Note: the PDK is modified. The flow below ran on ASAP7 with modified .lib files, in which the cells' delays, pin capacitances and power were randomly rescaled. The results are therefore not those of the original ASAP7. The other PDK files (.lef, .gds, wire RC) are unchanged.

### config.mk
export PLATFORM = asap7
export DESIGN_NAME = microprogram_io_peripheral
export DESIGN_NICKNAME = d
export VERILOG_FILES = /design/src/rtl/microprogram_io_peripheral.sv
export SDC_FILE = /design/constraint.sdc
export NUM_CORES = 1
export LEC_CHECK = 0
export BUFFER_PORTS_ARGS = -buffer_cell BUFx2_ASAP7_75t_R
export CORE_ASPECT_RATIO = 1.25
export CORE_UTILIZATION = 60
export CORNER = TC
export CTS_CLUSTER_SIZE = 12
export DETAILED_ROUTE_END_ITERATION = 8
export PLACE_DENSITY = 0.8
export SYNTH_ARGS = -nofsm -noshare
export SYNTH_HDL_FRONTEND = slang
export SYNTH_SLANG_ARGS = --single-unit
export TC_NLDM_LIB_FILES = /design/modified/asap7sc7p5t_AO_RVT_TT_nldm_211120.lib /design/modified/asap7sc7p5t_INVBUF_RVT_TT_nldm_220122.lib /design/modified/asap7sc7p5t_OA_RVT_TT_nldm_211120.lib /design/modified/asap7sc7p5t_SIMPLE_RVT_TT_nldm_211120.lib /design/modified/asap7sc7p5t_SEQ_RVT_TT_nldm_220123.lib
### constraint.sdc
# times in ps, capacitances in fF
create_clock -name clock -period 1188 [get_ports clock]
set_input_delay 59.4 -clock clock [delete_from_list [all_inputs] [get_ports clock]]
set_output_delay 59.4 -clock clock [all_outputs]
set_load 10 [all_outputs]
### src/rtl/microprogram_io_peripheral.sv
// I/O responder for the microprogrammed CPU's byte-wide IN/OUT ports.
// A host-loaded input FIFO feeds operands to the CPU's IN port. Every change
// seen on the CPU's OUT port is pushed into an output FIFO that the host drains.
// The same change also acknowledges the current operand, so IN advances.
// Ports:
//   clock, reset        - clock; synchronous active-low reset
//   cpu_out / cpu_in    - CPU OUT (captured) / CPU IN (input FIFO head)
//   in_valid            - cpu_in holds a queued operand
//   host_wr_en/_data    - push an operand into the input FIFO
//   host_full           - input FIFO is full
//   host_rd_en          - pop the output FIFO
//   host_rd_data        - output FIFO head (0 when empty)
//   host_empty          - output FIFO is empty
//   out_count           - output FIFO occupancy
//   overflow            - sticky: a CPU result was dropped
module microprogram_io_peripheral #(
  parameter int unsigned DW    = 8,
  parameter int unsigned DEPTH = 8,
  parameter int unsigned AW    = 3
) (
  input  logic          clock,
  input  logic          reset,
  input  logic [DW-1:0] cpu_out,
  output logic [DW-1:0] cpu_in,
  output logic          in_valid,
  input  logic          host_wr_en,
  input  logic [DW-1:0] host_wr_data,
  output logic          host_full,
  input  logic          host_rd_en,
  output logic [DW-1:0] host_rd_data,
  output logic          host_empty,
  output logic [AW:0]   out_count,
  output logic          overflow
);

  localparam logic [AW:0] FULL_CNT = (AW+1)'(DEPTH);

  logic [DW-1:0] imem [DEPTH];
  logic [DW-1:0] omem [DEPTH];
  logic [AW-1:0] iwr_ptr, ird_ptr, owr_ptr, ord_ptr;
  logic [AW:0]   icount, ocount;
  logic [DW-1:0] last_out;

  logic evt, in_wr, in_pop, out_rd, out_push, out_drop;

  // Change detector and FIFO handshake decisions, all from pre-edge state.
  always_comb begin
    evt      = (cpu_out != last_out);
    in_wr    = host_wr_en && (icount != FULL_CNT);
    in_pop   = evt && (icount != '0);
    out_rd   = host_rd_en && (ocount != '0);
    // A full output FIFO can still accept a push when the host pops the same cycle.
    out_push = evt && ((ocount != FULL_CNT) || out_rd);
    out_drop = evt && !out_push;
  end

  // State update; reset overrides every simultaneous enable.
  always_ff @(posedge clock) begin
    if (!reset) begin
      last_out <= '0;
      iwr_ptr  <= '0;
      ird_ptr  <= '0;
      icount   <= '0;
      owr_ptr  <= '0;
      ord_ptr  <= '0;
      ocount   <= '0;
      overflow <= 1'b0;
    end else begin
      last_out <= cpu_out;

      if (in_wr) begin
        imem[iwr_ptr] <= host_wr_data;
        iwr_ptr       <= iwr_ptr + AW'(1);
      end
      if (in_pop) begin
        ird_ptr <= ird_ptr + AW'(1);
      end
      if (in_wr && !in_pop) begin
        icount <= icount + (AW+1)'(1);
      end else if (!in_wr && in_pop) begin
        icount <= icount - (AW+1)'(1);
      end

      if (out_push) begin
        omem[owr_ptr] <= cpu_out;
        owr_ptr       <= owr_ptr + AW'(1);
      end
      if (out_rd) begin
        ord_ptr <= ord_ptr + AW'(1);
      end
      if (out_push && !out_rd) begin
        ocount <= ocount + (AW+1)'(1);
      end else if (!out_push && out_rd) begin
        ocount <= ocount - (AW+1)'(1);
      end

      if (out_drop) begin
        overflow <= 1'b1;
      end
    end
  end

  // Host/CPU-facing views, combinational from state only.
  always_comb begin
    in_valid     = (icount != '0);
    cpu_in       = in_valid ? imem[ird_ptr] : '0;
    host_full    = (icount == FULL_CNT);
    host_empty   = (ocount == '0);
    host_rd_data = host_empty ? '0 : omem[ord_ptr];
    out_count    = ocount;
  end

endmodule

### asap7_excerpts/config.mk
# Excerpt of asap7/config.mk
# A value set with ?= is a default, which the design's own settings replace.
export DONT_USE_CELLS          = *x1p*_ASAP7* *xp*_ASAP7*
export DONT_USE_CELLS          += SDF* ICG*
export IO_PLACER_H             ?= M4
export IO_PLACER_V             ?= M5
export PLACE_DENSITY ?= 0.60
export MIN_ROUTING_LAYER       ?= M2
export MIN_CLK_ROUTING_LAYER   ?= M4
export MAX_ROUTING_LAYER       ?= M7
### asap7_excerpts/tech.lef
# Excerpt of asap7/lef/asap7_tech_1x_201209.lef
LAYER M1
  TYPE ROUTING ;
  DIRECTION VERTICAL ;
  PITCH 0.036 ;
  WIDTH 0.018 ;
END M1
LAYER M2
  TYPE ROUTING ;
  DIRECTION HORIZONTAL ;
  WIDTH 0.018 ;
  PITCH 0.045 0.036 ;
END M2
LAYER M3
  TYPE ROUTING ;
  DIRECTION VERTICAL ;
  PITCH 0.036 ;
  WIDTH 0.018 ;
END M3
LAYER M4
  TYPE ROUTING ;
  DIRECTION HORIZONTAL ;
  PITCH 0.048 ;
  WIDTH 0.024 ;
END M4
LAYER M5
  TYPE ROUTING ;
  DIRECTION VERTICAL ;
  PITCH 0.048 ;
  WIDTH 0.024 ;
END M5
LAYER M6
  TYPE ROUTING ;
  DIRECTION HORIZONTAL ;
  PITCH 0.064 ;
  WIDTH 0.032 ;
END M6
LAYER M7
  TYPE ROUTING ;
  DIRECTION VERTICAL ;
  PITCH 0.064 ;
  WIDTH 0.032 ;
  TYPE ROUTING ;
  DIRECTION VERTICAL ;
END M7
# Excerpt of asap7/lef/asap7sc7p5t_28_R_1x_220121a.lef
SITE asap7sc7p5t
  CLASS CORE ;
  SIZE 0.054 BY 0.270 ;
END asap7sc7p5t
### asap7_excerpts/setRC.tcl
# Excerpt of asap7/setRC.tcl
# Resistance in kohm and capacitance in fF, per um of wire. Final timing uses extracted values instead.
set_layer_rc -layer M2 -resistance 4.62311E-02 -capacitance 1.84542E-01
set_layer_rc -layer M3 -resistance 3.63251E-02 -capacitance 1.53955E-01
set_layer_rc -layer M4 -resistance 2.03083E-02 -capacitance 1.89434E-01
set_layer_rc -layer M5 -resistance 1.93005E-02 -capacitance 1.71593E-01
set_layer_rc -layer M6 -resistance 1.18619E-02 -capacitance 1.76146E-01
set_layer_rc -layer M7 -resistance 1.25311E-02 -capacitance 1.47030E-01
set_wire_rc -signal -resistance 3.23151E-02 -capacitance 1.73323E-01
set_wire_rc -clock -resistance 5.13971E-02 -capacitance 1.44549E-01
### asap7_excerpts/modified/cells.lib
/* Modified .lib (not the original ASAP7 values) */
/* Excerpt of the modified library that the flow read. Cells: for some kinds of gate, the type with
   the most instances after synthesis of run 1. Some cells of the worst setup path after synthesis
   of run 1 are included. Delay tables are given for some arcs of that path, cut to the rows and
   columns near its slews and loads. Of an arc's conditions, only those that set its delay on the
   path are kept. Further tables are examples, with their first few index points only. All files
   have the units and conditions of the first. Everything else is left out. */
/* /design/modified/asap7sc7p5t_AO_RVT_TT_nldm_211120.lib (modified) */
library (asap7sc7p5t_AO_RVT_TT_nldm_211120) {
  delay_model : table_lookup;
  capacitive_load_unit (1,ff);
  leakage_power_unit : "1pW";
  time_unit : "1ps";
  voltage_unit : "1V";
  nom_voltage : 0.7;
  lu_table_template (delay_template_7x7_x1) {
    variable_1 : input_net_transition;
    variable_2 : total_output_net_capacitance;
  }
  power_lut_template (power_template_7x7_x1) {
    variable_1 : input_transition_time;
    variable_2 : total_output_net_capacitance;
  }
  cell (AO21x1_ASAP7_75t_R) {
    area : 0.08748;
    leakage_power () {
      value : 122.546;
    }
    pin (Y) {
      direction : output;
      function : "(A1 * A2) + (B)";
      internal_power () {
        related_pin : "B";
        when : "(!A1 * !A2)";
        rise_power (power_template_7x7_x1) {
          index_1 ("5, 10");
          index_2 ("0.72, 1.44");
          values ( \
            "0.129372, 0.134561", \
            "0.124047, 0.128943" \
          );
        }
      }
    }
    pin (A1) {
      direction : input;
      capacitance : 0.789555;
    }
    pin (A2) {
      direction : input;
      capacitance : 0.809428;
    }
    pin (B) {
      direction : input;
      capacitance : 0.810447;
    }
  }
  cell (AOI21x1_ASAP7_75t_R) {
    area : 0.11664;
    pin (Y) {
      direction : output;
      function : "(!A1 * !B) + (!A2 * !B)";
      timing () {
        related_pin : "B";
        timing_sense : negative_unate;
        timing_type : combinational;
        when : "(A1 * !A2)";
        cell_fall (delay_template_7x7_x1) {
          index_1 ("40, 80");
          index_2 ("2.88, 5.76");
          values ( \
            "21.5379, 29.5511", \
            "28.9353, 39.6989" \
          );
        }
      }
    }
    pin (A1) {
      direction : input;
      capacitance : 1.57978;
    }
    pin (A2) {
      direction : input;
      capacitance : 1.36787;
    }
    pin (B) {
      direction : input;
      capacitance : 1.61081;
    }
  }
}
/* /design/modified/asap7sc7p5t_INVBUF_RVT_TT_nldm_220122.lib (modified) */
library (asap7sc7p5t_INVBUF_RVT_TT_nldm_211120) {
  lu_table_template (delay_template_7x7_x1) {
    variable_1 : input_net_transition;
    variable_2 : total_output_net_capacitance;
  }
  cell (BUFx2_ASAP7_75t_R) {
    area : 0.0729;
    leakage_power () {
      value : 195.089;
    }
    pin (Y) {
      direction : output;
      function : "A";
    }
    pin (A) {
      direction : input;
      capacitance : 0.726619;
    }
  }
  cell (BUFx3_ASAP7_75t_R) {
    area : 0.08748;
    pin (Y) {
      direction : output;
      function : "A";
      timing () {
        related_pin : "A";
        timing_sense : positive_unate;
        timing_type : combinational;
        cell_rise (delay_template_7x7_x1) {
          index_1 ("10, 20");
          index_2 ("5.76, 11.52");
          values ( \
            "22.7729, 30.3423", \
            "25.8826, 33.3708" \
          );
        }
      }
    }
    pin (A) {
      direction : input;
      capacitance : 0.856242;
    }
  }
  cell (INVx1_ASAP7_75t_R) {
    area : 0.04374;
    leakage_power () {
      value : 100.783;
    }
    pin (Y) {
      direction : output;
      function : "!A";
      timing () {
        related_pin : "A";
        timing_sense : negative_unate;
        timing_type : combinational;
        cell_rise (delay_template_7x7_x1) {
          index_1 ("20, 40, 80");
          index_2 ("2.88, 5.76, 11.52, 23.04");
          values ( \
            "32.1702, 49.3354, 83.6635, 152.769", \
            "42.9189, 60.7421, 95.0198, 163.853", \
            "58.8859, 82.5658, 118.489, 187.006" \
          );
        }
      }
    }
    pin (A) {
      direction : input;
      capacitance : 0.582732;
    }
  }
}
/* /design/modified/asap7sc7p5t_OA_RVT_TT_nldm_211120.lib (modified) */
library (asap7sc7p5t_OA_RVT_TT_nldm_211120) {
  lu_table_template (delay_template_7x7_x1) {
    variable_1 : input_net_transition;
    variable_2 : total_output_net_capacitance;
  }
  cell (OA211x2_ASAP7_75t_R) {
    area : 0.11664;
    leakage_power () {
      value : 321.645;
    }
    pin (Y) {
      direction : output;
      function : "(A1 * B * C) + (A2 * B * C)";
    }
    pin (A1) {
      direction : input;
      capacitance : 0.68821;
    }
    pin (A2) {
      direction : input;
      capacitance : 0.72884;
    }
    pin (B) {
      direction : input;
      capacitance : 0.555275;
    }
    pin (C) {
      direction : input;
      capacitance : 0.57028;
    }
  }
  cell (OAI22x1_ASAP7_75t_R) {
    area : 0.1458;
    pin (Y) {
      direction : output;
      function : "(!A1 * !A2) + (!B1 * !B2)";
      timing () {
        related_pin : "A2";
        timing_sense : negative_unate;
        timing_type : combinational;
        when : "(!A1 * B1 * !B2)";
        cell_rise (delay_template_7x7_x1) {
          index_1 ("40, 80, 160");
          index_2 ("0.72, 1.44, 2.88, 5.76");
          values ( \
            "20.7241, 25.4351, 33.212, 46.181", \
            "27.261, 33.3421, 43.682, 59.8744", \
            "36.224, 44.2593, 57.9908, 79.4541" \
          );
        }
      }
    }
    pin (A1) {
      direction : input;
      capacitance : 1.50908;
    }
    pin (A2) {
      direction : input;
      capacitance : 1.70356;
    }
    pin (B1) {
      direction : input;
      capacitance : 1.38003;
    }
    pin (B2) {
      direction : input;
      capacitance : 1.58172;
    }
  }
}
/* /design/modified/asap7sc7p5t_SIMPLE_RVT_TT_nldm_211120.lib (modified) */
library (asap7sc7p5t_SIMPLE_RVT_TT_nldm_211120) {
  lu_table_template (delay_template_7x7_x1) {
    variable_1 : input_net_transition;
    variable_2 : total_output_net_capacitance;
  }
  power_lut_template (power_template_7x7_x1) {
    variable_1 : input_transition_time;
    variable_2 : total_output_net_capacitance;
  }
  cell (AND3x1_ASAP7_75t_R) {
    area : 0.08748;
    leakage_power () {
      value : 113.859;
    }
    pin (Y) {
      direction : output;
      function : "(A * B * C)";
      timing () {
        related_pin : "A";
        timing_sense : positive_unate;
        timing_type : combinational;
        cell_rise (delay_template_7x7_x1) {
          index_1 ("5, 10, 20");
          index_2 ("0.72, 1.44, 2.88");
          values ( \
            "31.5406, 36.9873, 46.302", \
            "33.4066, 38.9213, 48.1291", \
            "37.5337, 42.89, 52.1885" \
          );
        }
      }
      internal_power () {
        related_pin : "C";
        rise_power (power_template_7x7_x1) {
          index_1 ("5, 10");
          index_2 ("0.72, 1.44, 2.88");
          values ( \
            "0.157686, 0.164564, 0.171957", \
            "0.1525, 0.159064, 0.166501" \
          );
        }
      }
    }
    pin (A) {
      direction : input;
      capacitance : 0.613345;
    }
    pin (B) {
      direction : input;
      capacitance : 0.575136;
    }
    pin (C) {
      direction : input;
      capacitance : 0.574382;
    }
  }
  cell (FAx1_ASAP7_75t_R) {
    area : 0.20412;
    leakage_power () {
      value : 248.261;
    }
    pin (CON) {
      direction : output;
      function : "(!A * !B) + (!A * !CI) + (!B * !CI)";
      timing () {
        related_pin : "CI";
        timing_sense : negative_unate;
        timing_type : combinational;
        when : "(A * !B)";
        cell_fall (delay_template_7x7_x1) {
          index_1 ("40, 80");
          index_2 ("0.72, 1.44");
          values ( \
            "27.8634, 33.8339", \
            "36.3963, 44.1732" \
          );
        }
      }
    }
    pin (SN) {
      direction : output;
      function : "(A * B * !CI) + (A * !B * CI) + (!A * B * CI) + (!A * !B * !CI)";
    }
    pin (A) {
      direction : input;
      capacitance : 2.13754;
    }
    pin (B) {
      direction : input;
      capacitance : 2.33615;
    }
    pin (CI) {
      direction : input;
      capacitance : 1.74852;
    }
  }
  cell (NAND2x1_ASAP7_75t_R) {
    area : 0.08748;
    leakage_power () {
      value : 99.4467;
    }
    pin (Y) {
      direction : output;
      function : "(!A) + (!B)";
      timing () {
        related_pin : "A";
        timing_sense : negative_unate;
        timing_type : combinational;
        cell_rise (delay_template_7x7_x1) {
          index_1 ("5, 10");
          index_2 ("0.72, 1.44, 2.88");
          values ( \
            "12.5563, 16.143, 23.1386", \
            "14.6319, 18.3363, 25.3086" \
          );
        }
      }
    }
    pin (A) {
      direction : input;
      capacitance : 1.44567;
    }
    pin (B) {
      direction : input;
      capacitance : 1.44588;
    }
  }
  cell (NOR2x1_ASAP7_75t_R) {
    area : 0.08748;
    leakage_power () {
      value : 112.426;
    }
    pin (Y) {
      direction : output;
      function : "(!A * !B)";
      timing () {
        related_pin : "A";
        timing_sense : negative_unate;
        timing_type : combinational;
        cell_fall (delay_template_7x7_x1) {
          index_1 ("40, 80");
          index_2 ("0.72, 1.44, 2.88");
          values ( \
            "21.5499, 26.168, 33.3974", \
            "29.1388, 34.9961, 44.9801" \
          );
        }
      }
    }
    pin (A) {
      direction : input;
      capacitance : 1.45197;
    }
    pin (B) {
      direction : input;
      capacitance : 1.47491;
    }
  }
  cell (OR2x2_ASAP7_75t_R) {
    area : 0.08748;
    pin (Y) {
      direction : output;
      function : "(A) + (B)";
      timing () {
        related_pin : "A";
        timing_sense : positive_unate;
        timing_type : combinational;
        cell_rise (delay_template_7x7_x1) {
          index_1 ("80, 160, 320");
          index_2 ("1.44, 2.88, 5.76");
          values ( \
            "36.5323, 39.9267, 45.8418", \
            "47.3497, 51.0276, 57.1309", \
            "61.9814, 66.0993, 72.5743" \
          );
        }
      }
    }
    pin (A) {
      direction : input;
      capacitance : 0.516851;
    }
    pin (B) {
      direction : input;
      capacitance : 0.531179;
    }
  }
  cell (OR3x1_ASAP7_75t_R) {
    area : 0.08748;
    leakage_power () {
      value : 110.641;
    }
    pin (Y) {
      direction : output;
      function : "(A) + (B) + (C)";
    }
    pin (A) {
      direction : input;
      capacitance : 0.603339;
    }
    pin (B) {
      direction : input;
      capacitance : 0.564123;
    }
    pin (C) {
      direction : input;
      capacitance : 0.564415;
    }
  }
  cell (XOR2x2_ASAP7_75t_R) {
    area : 0.16038;
    leakage_power () {
      value : 270.403;
    }
    pin (Y) {
      direction : output;
      function : "(A * !B) + (!A * B)";
      timing () {
        related_pin : "A";
        timing_sense : positive_unate;
        timing_type : combinational;
        when : "!B";
        cell_rise (delay_template_7x7_x1) {
          index_1 ("5, 10, 20");
          index_2 ("1.44, 2.88, 5.76");
          values ( \
            "29.1166, 34.0547, 42.5177", \
            "30.6414, 35.5761, 44.0389", \
            "33.4686, 38.3803, 46.8137" \
          );
        }
      }
    }
    pin (A) {
      direction : input;
      capacitance : 0.874795;
    }
    pin (B) {
      direction : input;
      capacitance : 0.923429;
    }
  }
}
/* /design/modified/asap7sc7p5t_SEQ_RVT_TT_nldm_220123.lib (modified) */
library (asap7sc7p5t_SEQ_RVT_TT_nldm_220123) {
  lu_table_template (delay_template_7x7) {
    variable_1 : input_net_transition;
    variable_2 : total_output_net_capacitance;
  }
  power_lut_template (passive_power_template_7x1) {
    variable_1 : input_transition_time;
  }
  cell (DFFHQNx1_ASAP7_75t_R) {
    area : 0.2916;
    leakage_power () {
      value : 404.337;
    }
    pin (QN) {
      direction : output;
      function : "IQN";
      timing () {
        related_pin : "CLK";
        timing_sense : non_unate;
        timing_type : rising_edge;
        cell_fall (delay_template_7x7) {
          index_1 ("5, 10");
          index_2 ("1.44, 2.88");
          values ( \
            "61.2612, 71.3233", \
            "63.3635, 73.4266" \
          );
        }
      }
    }
    pin (CLK) {
      direction : input;
      capacitance : 0.636146;
      internal_power () {
        when : "(!D * !QN)";
        fall_power (passive_power_template_7x1) {
          index_1 ("5, 10, 20");
          values ( \
            "0.619744, 0.616037, 0.609666" \
          );
        }
      }
    }
    pin (D) {
      direction : input;
      capacitance : 0.748821;
    }
    ff (IQN,IQNN) {
      clocked_on : "CLK";
      next_state : "!D";
    }
  }
}
# results with the modified .lib
# Cells and area after synthesis of run 1, for the excerpt's cell types
[synth_cell_usage]
columns = ["cell_type", "n", "area_um2"]
rows = [
  ["DFFHQNx1", 163, 47.531],
  ["AO21x1", 133, 11.635],
  ["INVx1", 119, 5.205],
  ["AND3x1", 97, 8.486],
  ["NAND2x1", 78, 6.823],
  ["NOR2x1", 70, 6.124],
  ["OA211x2", 69, 8.048],
  ["BUFx2", 64, 4.666],
  ["OR3x1", 37, 3.237],
  ["XOR2x2", 11, 1.764],
  ["OR2x2", 7, 0.612],
  ["AOI21x1", 3, 0.350],
  ["FAx1", 2, 0.408],
  ["OAI22x1", 1, 0.146],
  ["BUFx3", 1, 0.087],
  ["types not in the excerpt (14)", 83, 9.112],
  ["total", 938, 114.234],
]

# Worst setup path after synthesis of run 1, arc by arc
# Ideal clock, no wire load.
[synth_launch]
kind = "flip-flop to flip-flop"
launch_clk_at_ps = 0.0
[synth_arcs]
columns = ["cell_type", "arc", "edge_in_out", "input_slew_ps", "fanout", "output_load_fF", "cell_delay_ps"]
rows = [
  ["DFFHQNx1", "CLK->QN", "rise->fall", 0.0, 3, 1.59, 60.2],
  ["INVx1", "A->Y", "fall->rise", 31.4, 3, 11.01, 87.1],
  ["OR2x2", "A->Y", "rise->rise", 150.3, 1, 0.86, 44.6],
  ["BUFx3", "A->Y", "rise->rise", 12.8, 9, 6.02, 24.0],
  ["INVx2", "A->Y", "rise->fall", 20.9, 3, 12.23, 43.9],
  ["OAI22x1", "A2->Y", "fall->rise", 65.8, 1, 1.61, 31.6],
  ["AOI21x1", "B->Y", "rise->fall", 40.7, 3, 3.45, 23.3],
  ["INVx2", "A->Y", "fall->rise", 28.2, 5, 6.02, 36.7],
  ["FAx1", "CI->CON", "rise->fall", 47.8, 1, 0.58, 28.3],
  ["INVx1", "A->Y", "fall->rise", 58.3, 3, 3.58, 55.2],
  ["NOR2x1", "A->Y", "rise->fall", 67.2, 2, 2.12, 36.5],
  ["AO221x1", "B1->Y", "fall->fall", 38.3, 1, 1.76, 38.2],
  ["OAI21x1", "B->Y", "fall->rise", 18.3, 1, 0.75, 10.7],
]
[synth_capture]
arrival_ps = 520.3
required_time_ps = 1161.9
slack_ps = 641.5

# results with the modified .lib
==> flow_summary.yaml, run 1 <==
routing:
  firstDrtPassIters: 4
  num_vias: 7735
  drtAntennaViolNets: 0
  dr_wl_m3_mm: 1.065
  viasPerCell: 7.169
  wire_per_inst_microns: 1.898
  drtIter0Drc: 115
  wl_m4_microns: 162
  route.detailed.drc: 0
  drt_wl_total_mm: 2.048
  wl_m2_microns: 790
clock_tree:
  cts_tree: "done"
  cts_setup_buffers: 0
  clk_pin_slew_worst_paths_ps: 19
  htreeDepth: 4
  insertion_delay_ps: 93
  cts_made_buffers: 17
  root_buffer: "BUFx4"
  clock_sinks: 163
  cts.path.max_buffers: 2
global_route:
  grt_pass1_wl_mm: 3.364
  track_usage_pct: 10.09
  grt_max_degree: 47
  overflow: 0
  first_global_vias: 7079
min_path:
  hold_path_class: "primary input to flop"
place:
  hpwl_mm: 1.360
  io_buffer_count: 43
  dpl.cell_count: 1039
  routabilityCongestion: 0.5501
synthesis:
  synth-seq-cells: 163
  synth_warnings: 1
  synthArstFlopShare_pct: 0
  synthTopCellsByArea: "DFFHQNx1 42%, AO21x1 10%, AND3x1 7.4%"
  syn_area_per_cell_sq_um: 0.1218
  synth.most_common_cell: "DFFHQNx1"
  synthFlopType: "DFFHQNx1"
  syn_area_sq_um: 114.2
  syn_inst: 938
  ys_seq_area_share_pct: 41.61
  ys_top_cells_by_count: "163 x DFFHQNx1, 133 x AO21x1, 119 x INVx1"
  synth.distinct_cells: 29
  synth_top_cell_by_area: "DFFHQNx1"
  synthesis.nets: 960
  yosys.area.top_type_share_pct: 41.61
timing:
  fmax_mhz: 1655
  finalSetupViolCount: 0
  rsz0062_at_grt: "false"
  slew_viol_final: 0
  finalHoldViolCount: 0
  period_share_pct: 50.85
  fin_tns_setup_ps: 0
  worstMarginPinSlew_ps: 191.2
  clock_skew_ps: 7.781
  max_slew_margin_pct: 40.25
  timing.final.crit_period_ps: 604.1
finish:
  layoutNonFillerInstCount: 1079
  fin_nets: 976
  insertedDiodeCount: 0
  fin_util_pct: 66.76
  area_growth_pct: 8.794
  drive_gt1_share_pct: 23.47
critical_path:
  worstSetupStartpointType: "flop"
  worstPathArrival_ps: 545
  path_class: "flop to output pin"
  crit_path_end_kind: "output pin"
  required_ps: 1129
  cp_max_fo: 17
outcome:
  status: "finished, final reports clean"
die:
  die_height_microns: 17.43
  fp.dieW_microns: 14.34
  std_cell_rows: 56
  io_pins: 44
  fp.coreArea_sq_um: 186.2
  start_util_pct: 61.36
  die-area_sq_um: 249.9
power_and_ir_drop:
  p_leak_nw: 161.6
  p_seq_share_pct: 35.8
  p_per_area_nw_per_um2: 6360
  p_int_mw: 0.5016
  vdd_ir_drop_max_mv: 2.023
  p_clk_share_pct: 23.2
  p_sw_share_pct: 36.53
  p_sw_mw: 0.2887
  combinationalPowerShare_pct: 41.1
flow_run:
  drv_cap: 0
-- cell families (layout without fill, tap and decap cells) --
kind of cell	after synthesis	after routing	share of synthesized area [%]
AOI/OAI and AO/OA	226	226	19.72
xor gates and xnor gates	21	21	2.948
adders and majority gates	2	2	0.3574
and+or+nand+nor	340	340	26.55
buffers and inverters	186	215	8.819
DFF	163	163	41.61
-- placed cells by master, fill, tap and decap left out, types with 25 or more instances in the layout --
| cell type | synthesis | layout |
|---|---|---|
| NOR2x1 | 70 | 70 |
| AND2x2 | 25 | 25 |
| AO21x1 | 133 | 133 |
| AND3x1 | 97 | 97 |
| DFFHQNx1 | 163 | 161 |
| OA211x2 | 69 | 69 |
| NAND2x1 | 78 | 78 |
| OR3x1 | 37 | 37 |
| INVx1 | 119 | 119 |
| BUFx2 | 64 | 51 |
-- stage by stage --
stage          hold WS, ps  total power, mW  setup slack [ps]  instance area (sq um)
2_1_floorplan        65.27           0.5809             641.5                  114.2
3_3_place_gp         82.57           0.6109             687.9                  116.9
3_5_place_dp         82.64           0.6123             685.0                  116.9
4_1_cts              12.39           0.7911             585.6                  124.3
5_1_grt              11.89           0.8089             557.6                  124.3
6_report             14.78           0.7905             583.9                  124.3
-- power by group through the flow --
| stage | clock network, mW | registers [mW] | logic, mW |
|---|---|---|---|
| after floorplan | 0 | 0.276 | 0.305 |
| after global placement | 0 | 0.289 | 0.321 |
| after detailed placement | 0 | 0.290 | 0.323 |
| after CTS | 0.184 | 0.283 | 0.324 |
| after global routing | 0.189 | 0.285 | 0.335 |
| final | 0.183 | 0.283 | 0.325 |
-- routing by layer --
metal / vias up / global-route usage (%) / part of all wire, %
M7: - / 0 / 0
M6: 0 / 0 / 0
M5: 0 / 1.939 / 1.5
M4: 33 / 2.319 / 7.9
M3: 386 / 21.49 / 52
M2: 4156 / 23.17 / 39
M1: 3160 / - / -
-- timing repair --
item,CTS,global route
endpoints found under the setup margin,0,0
gates resized for setup,0,0
endpoints found under the hold margin,56,0
hold buffers,8,0
-- state kept, by name, indices dropped and copies added (netlist names), named ones only --
signal     cells
overflow       1
ird_ptr        3
imem          64
last_out       8
out_count      4
ord_ptr        3
owr_ptr        3
icount         4
omem          64
iwr_ptr        3
-- cell type report --
type / instances / area (sq um)
repair buffers: 62 / 4.680
multi-input cells: 589 / 56.63
clock buffers: 18 / 3.689
flip-flops and latches: 163 / 47.59
well taps: 112 / 3.266
clock inverters: 14 / 3.106
inverters: 121 / 5.322
fillers: 962 / 61.88
-- critical path, cell delays in order (launching register included) --
cell and delay [ps]:
DFFHQNx1 129, INVx1 135, OA211x2 90, OR3x1 30, AND3x1 27, BUFx2 36
-- worst paths after layout --
path	depth (start not counted)	slack (ps)	startpoint	endpoint
setup / recovery	5	584	flop	cpu_in[2]
hold / removal	2	15	cpu_out[0]	last_out[0]$_SDFF_PN0_
setup reg to reg	11	688	out_count[2]$_SDFFE_PN0P_	out_count[2]$_SDFFE_PN0P_
hold reg to reg	2	83	omem[7][2]$_DFFE_PP_	omem[7][2]$_DFFE_PP_
Note: power is estimated with default switching activity, not from simulation.
==> run 2, diff against run 1 <==
--- a/config.mk
+++ b/config.mk
@@ -7,11 +7,11 @@
 export LEC_CHECK = 0
 export BUFFER_PORTS_ARGS = -buffer_cell BUFx2_ASAP7_75t_R
 export CORE_ASPECT_RATIO = 1.25
-export CORE_UTILIZATION = 60
+export CORE_UTILIZATION = 55
 export CORNER = TC
 export CTS_CLUSTER_SIZE = 12
 export DETAILED_ROUTE_END_ITERATION = 8
-export PLACE_DENSITY = 0.8
+export PLACE_DENSITY = 0.78
 export SYNTH_ARGS = -nofsm -noshare
 export SYNTH_HDL_FRONTEND = slang
 export SYNTH_SLANG_ARGS = --single-unit
==> constraint.sdc (replaced) <==
# times in ps, capacitances in fF
create_clock -name clock -period 540 [get_ports clock]
set_input_delay 27 -clock clock [delete_from_list [all_inputs] [get_ports clock]]
set_output_delay 27 -clock clock [all_outputs]
set_load 10 [all_outputs]
# results with the modified .lib
==> run 2 against run 1 <==
Clock power is 130% higher. Flip-flop and latch count stayed put. Hold slack worse by 9.9 ps. Non-clock buffer count is 45 higher. Sequential power is 110% higher. Wire length is 0.78% higher. Die area is 7.9% higher. Register-to-register slack worse by 630 ps. Clock-buffer cell count is 1 lower.
==> flow_summary.yaml, run 2 (same netlist as run 1, synthesis figures left out) <==
clock_tree:
  clock_sinks: 163
  cts_tree: "done"
  cts.path.max_buffers: 2
  cts_made_buffers: 17
  root_buffer: "BUFx4"
  clk_pin_slew_worst_paths_ps: 22
  cts_setup_buffers: 0
  htreeDepth: 4
  insertion_delay_ps: 94
timing:
  clock_skew_ps: 8.733
  setup_ws_ps: 31.64
  period_share_pct: 94.14
  worstMarginPinSlew_ps: 193.5
  fmax_mhz: 1967
  finalSetupViolCount: 0
  slew_viol_final: 0
  max_slew_margin_pct: 39.53
  rsz0062_at_grt: "false"
  timing.final.crit_period_ps: 508.4
  finalHoldViolCount: 0
  fin_tns_setup_ps: 0
routing:
  wire_per_inst_microns: 1.827
  firstDrtPassIters: 4
  route.detailed.drc: 0
  viasPerCell: 6.949
  drtAntennaViolNets: 0
  drt_wl_total_mm: 2.064
  num_vias: 7852
  drtIter0Drc: 182
power_and_ir_drop:
  vdd_ir_drop_max_mv: 5.209
  p_leak_nw: 168.4
  p_per_area_nw_per_um2: 13770
finish:
  area_growth_pct: 12.94
  top_regs: "imem (64), omem (64), last_out (8)"
  fin_nets: 1021
  drive_gt1_share_pct: 26.98
  nFillCells: 1056
  insertedDiodeCount: 0
  final_common_cell: "DFFHQNx1"
  layout_common_cells: "161 x DFFHQNx1, 133 x AO21x1, 118 x INVx1"
die:
  die-area_sq_um: 269.7
  die_height_microns: 18.11
  fp.coreArea_sq_um: 204.7
  std_cell_rows: 59
  fp.dieW_microns: 14.89
  start_util_pct: 55.80
  io_pins: 44
global_route:
  grt_max_degree: 65
  overflow: 0
  grt_pass1_wl_mm: 3.352
  track_usage_pct: 9.419
  first_global_vias: 7346
outcome:
  status: "finished, final reports clean"
critical_path:
  worstSetupStartpointType: "flop"
  reg2reg_from: "last_out[5]$_SDFF_PN0_"
  endpoint: "host_rd_data[6]"
  worst-r2r-cell-count: 9
  crit_path_end_kind: "output pin"
  cp_max_fo: 17
  rrSetupSlack_ps: 61
  reg2reg_to: "out_count[2]$_SDFFE_PN0P_"
  worstPathArrival_ps: 481
  required_ps: 513
  path_class: "flop to output pin"
flow_run:
  drv_cap: 0
min_path:
  hold_path_class: "primary input to flop"
  worstHoldStart: "cpu_out[4]"
place:
  dp_slack_ps: 66.98
  routabilityCongestion: 0.5340
  io_buffer_count: 43
  hpwl_mm: 1.376
-- run 2: cell types whose count changed in the layout (fill, tap and decap cells not counted), moves of 2 or more --
cell,change
INVx5,-4
CKINVDCx11,+2
BUFx6f,+3
BUFx2,+42
-- run 2: metrics by stage --
step                utilization [%]  cells  hold WS [ps]  cell area [sq um]  total power [mW]
floorplan                         -    938         32.87              114.2             1.278
global placement              57.41   1048         64.36              117.5             1.348
detailed placement            57.41   1048         64.74              117.5             1.353
CTS                           62.98   1129        0.2345              128.9             1.777
global route                  63.02   1130         2.911              129.0             1.816
finish                        63.02   1130         4.869              129.0             1.776
-- run 2: worst min path at each step --
stage / to / slack, ps / cells after the start
6_report: omem[2][4]$_DFFE_PP_ / 5 / 4
5_1_grt: omem[6][4]$_DFFE_PP_ / 3 / 4
4_1_cts: imem[2][5]$_DFFE_PP_ / 0.2 / 4
3_5_place_dp: imem[2][7]$_DFFE_PP_ / 65 / 2
3_3_place_gp: imem[2][7]$_DFFE_PP_ / 64 / 2
2_1_floorplan: imem[7][0]$_DFFE_PP_ / 33 / 1
-- run 2: layout make-up --
cell class	instances	area [sq um]	share of cell area, %
Clock buffer	17	3.368	2.610
Clock inverter	15	4.476	3.469
Inverter	121	5.336	4.136
Multi-Input combinational cell	589	56.63	43.89
Sequential cell	163	47.59	36.89
Tap cell	118	3.441	2.667
Timing Repair Buffer	107	8.179	6.340
-- run 2: per-layer routing --
layer / vias to the layer above / GRT usage [%] / wire length [microns]
M1: 3249 / - / -
M6: 0 / 0 / 0
M3: 347 / 20.94 / 1102
M4: 35 / 2.247 / 141
M2: 4221 / 20.28 / 788
M7: - / 0 / 0
M5: 0 / 2.037 / 31
-- run 2: power breakdown --
| part | leakage (nW) | switching (mW) | internal [mW] | total (mW) |
|---|---|---|---|---|
| registers | 64.6 | 0.0717 | 0.531 | 0.602 |
| clock network | 14.1 | 0.215 | 0.209 | 0.424 |
| logic | 89.7 | 0.372 | 0.378 | 0.750 |
-- run 2: worst max-delay path, stage by stage (launching register included) --
cell      delay, ps
DFFHQNx1         64
BUFx3            35
INVx1            94
OA211x2          88
OR3x1            32
AND3x1           32
BUFx2            38
-- run 2: what timing repair did --
action	in CTS	in global routing
hold endpoints to repair	138	8
gates resized for setup	0	0
hold buffers	49	1
==> run 3, diff against run 2 <==
--- a/config.mk
+++ b/config.mk
@@ -5,6 +5,7 @@
 export SDC_FILE = /design/constraint.sdc
 export NUM_CORES = 1
 export LEC_CHECK = 0
+export ABC_AREA = 1
 export BUFFER_PORTS_ARGS = -buffer_cell BUFx2_ASAP7_75t_R
 export CORE_ASPECT_RATIO = 1.25
 export CORE_UTILIZATION = 55
# results with the modified .lib
==> run 3 against run 2 <==
Final area shrank 0.58%. First-iteration DRC count down 14%. Wire length up 7.4%. Flip-flop and latch count unchanged. Global-route usage is 0.82 points higher. Register-to-register slack barely moved. Clock-buffer cell count unchanged. Utilization fell by 0.36 points. Clock skew decreased by 0.55 ps. Via count is 2.5% lower.
==> flow_summary.yaml, run 3 <==
outcome:
  status: "finished, final reports clean"
clock_tree:
  insertion_delay_ps: 94
  cts_setup_buffers: 0
  cts.path.max_buffers: 2
  clock_sinks: 163
  htreeDepth: 4
  clk_pin_slew_worst_paths_ps: 20
  cts_made_buffers: 17
  root_buffer: "BUFx4"
  cts_tree: "done"
routing:
  drtIter0Drc: 156
  wire_per_inst_microns: 2.120
  num_vias: 7657
  route.detailed.drc: 0
  firstDrtPassIters: 4
  drtAntennaViolNets: 0
  viasPerCell: 7.320
  drt_wl_total_mm: 2.217
critical_path:
  required_ps: 513
  worst-r2r-cell-count: 9
  path_class: "flop to output pin"
  crit_path_end_kind: "output pin"
  cp_max_fo: 17
  worstPathArrival_ps: 470
  worstSetupStartpointType: "flop"
global_route:
  grt_pass1_wl_mm: 3.557
  track_usage_pct: 10.23
  overflow: 0
  grt_max_degree: 33
  first_global_vias: 7148
power_and_ir_drop:
  vdd_ir_drop_max_mv: 3.900
  combinationalPowerShare_pct: 44.8
  p_seq_share_pct: 33.8
  p_sw_mw: 0.7127
  p_per_area_nw_per_um2: 14120
  p_sw_share_pct: 39.34
  p_leak_nw: 164.3
  p_clk_share_pct: 21.4
  p_int_mw: 1.099
place:
  io_buffer_count: 43
  hpwl_mm: 1.499
  routabilityCongestion: 0.5523
timing:
  fin_tns_setup_ps: 0
  worstMarginPinSlew_ps: 245.4
  timing.final.crit_period_ps: 496.8
  rsz0062_at_grt: "false"
  fmax_mhz: 2013
  period_share_pct: 91.99
  slew_viol_final: 0
  finalHoldViolCount: 0
  finalSetupViolCount: 0
  clock_skew_ps: 8.183
  max_slew_margin_pct: 23.31
  timing.hold.ws_ps: 1.245
synthesis:
  synthTopCellsByArea: "DFFHQNx1 42%, AO21x1 16%, OAI21x1 6.7%"
  synth-seq-cells: 163
  synth.distinct_cells: 31
  synth_top_cell_by_area: "DFFHQNx1"
  synthArstFlopShare_pct: 0
  syn_area_per_cell_sq_um: 0.1364
  syn_inst: 839
  synth_warnings: 1
  ys_top_cells_by_count: "212 x AO21x1, 163 x DFFHQNx1, 69 x NAND2x1"
  synthFlopType: "DFFHQNx1"
  synth.most_common_cell: "AO21x1"
  synthesis.nets: 861
  syn_area_sq_um: 114.4
  yosys.area.top_type_share_pct: 41.53
  ys_seq_area_share_pct: 41.53
finish:
  area_growth_pct: 12.09
  final_common_cell: "AO21x1"
  fin_util_pct: 62.65
  fin_nets: 937
  layout_common_cells: "212 x AO21x1, 162 x DFFHQNx1, 92 x BUFx2"
  top_regs: "imem (64), omem (64), last_out (8)"
  drive_gt1_share_pct: 32.22
  insertedDiodeCount: 0
die:
  io_pins: 44
  fp.coreArea_sq_um: 204.7
  fp.dieW_microns: 14.90
  std_cell_rows: 59
  die_height_microns: 18.13
  die-area_sq_um: 270.1
  start_util_pct: 55.90
min_path:
  hold_depth: 4
  hold_path_class: "primary input to flop"
flow_run:
  drv_cap: 0
-- run 3: changes by cell type in the layout (fill, tap and decap cells not counted), sizes merged, moves of 28 or more --
cell | previous run | this run
AND3 | 97 | 6
OA211 | 69 | 0
OAI21 | 9 | 66
AO21 | 133 | 212
INV | 125 | 51
AOI21 | 3 | 31
NOR2 | 70 | 29
OA21 | 7 | 67
-- run 3: logic make-up after synthesis --
logic type	synth area share (%)
buf+inv	6.421
flops	41.53
compound gates	37.16
fa+ha+maj	0.3567
simple gates	13.26
xor+xnor	1.261
-- run 3: power by group through the flow --
stage | clock (mW) | sequential [mW] | combinational [mW]
after floorplan | 0 | 0.620 | 0.714
after global placement | 0 | 0.626 | 0.794
after detailed placement | 0 | 0.626 | 0.797
after CTS | 0.390 | 0.612 | 0.812
after global routing | 0.401 | 0.617 | 0.836
final | 0.388 | 0.612 | 0.812
-- run 3: worst paths after layout --
check                             from                        end  slack, ps
max                               flop                  cpu_in[2]         43
min                    host_wr_data[3]       imem[3][3]$_DFFE_PP_          1
max reg2reg  out_count[0]$_SDFFE_PN0P_       omem[2][4]$_DFFE_PP_         61
min reg2reg  out_count[0]$_SDFFE_PN0P_  out_count[0]$_SDFFE_PN0P_         72
-- run 3: worst max-delay path: stages, from the launching register on --
cell and delay, ps:
DFFHQNx1 63, BUFx3 41, INVx1 119, AO21x1 45
AO21x1 24, AO21x1 26, AOI21x1 14, BUFx2 39
-- run 3: stage by stage --
step                      worst slack (ps)  std cells  area [sq um]  total power [mW]
after detailed placement             69.53        965         117.9             1.424
after CTS                            47.62       1045         128.2             1.814
after global routing                 29.93       1046         128.3             1.854
after global placement               75.80        965         117.9             1.419
after floorplan                      53.77        839         114.4             1.334
final                                43.25       1046         128.3             1.812
-- run 3: repair_timing --
| item | in CTS | in global routing |
|---|---|---|
| gates resized for setup | 0 | 0 |
| hold buffers | 48 | 1 |
| hold endpoints to repair | 89 | 1 |
-- run 3: layer usage --
layer	vias to the layer above	wire length (microns)	GRT usage, %
M1	3041	-	-
M4	27	153	1.777
M3	354	1214	23.49
M7	-	0	0
M2	4235	820	21.87
M5	0	30	2.129
M6	0	0	0
-- run 3: layout make-up --
type                    instances  area, sq um
fillers                       996        76.46
multi-input cells             575        59.56
flip-flops and latches        163        47.55
repair buffers                114        8.690
well taps                     118        3.441
clock inverters                15        3.412
clock buffers                  17        3.368
inverters                      44        2.260
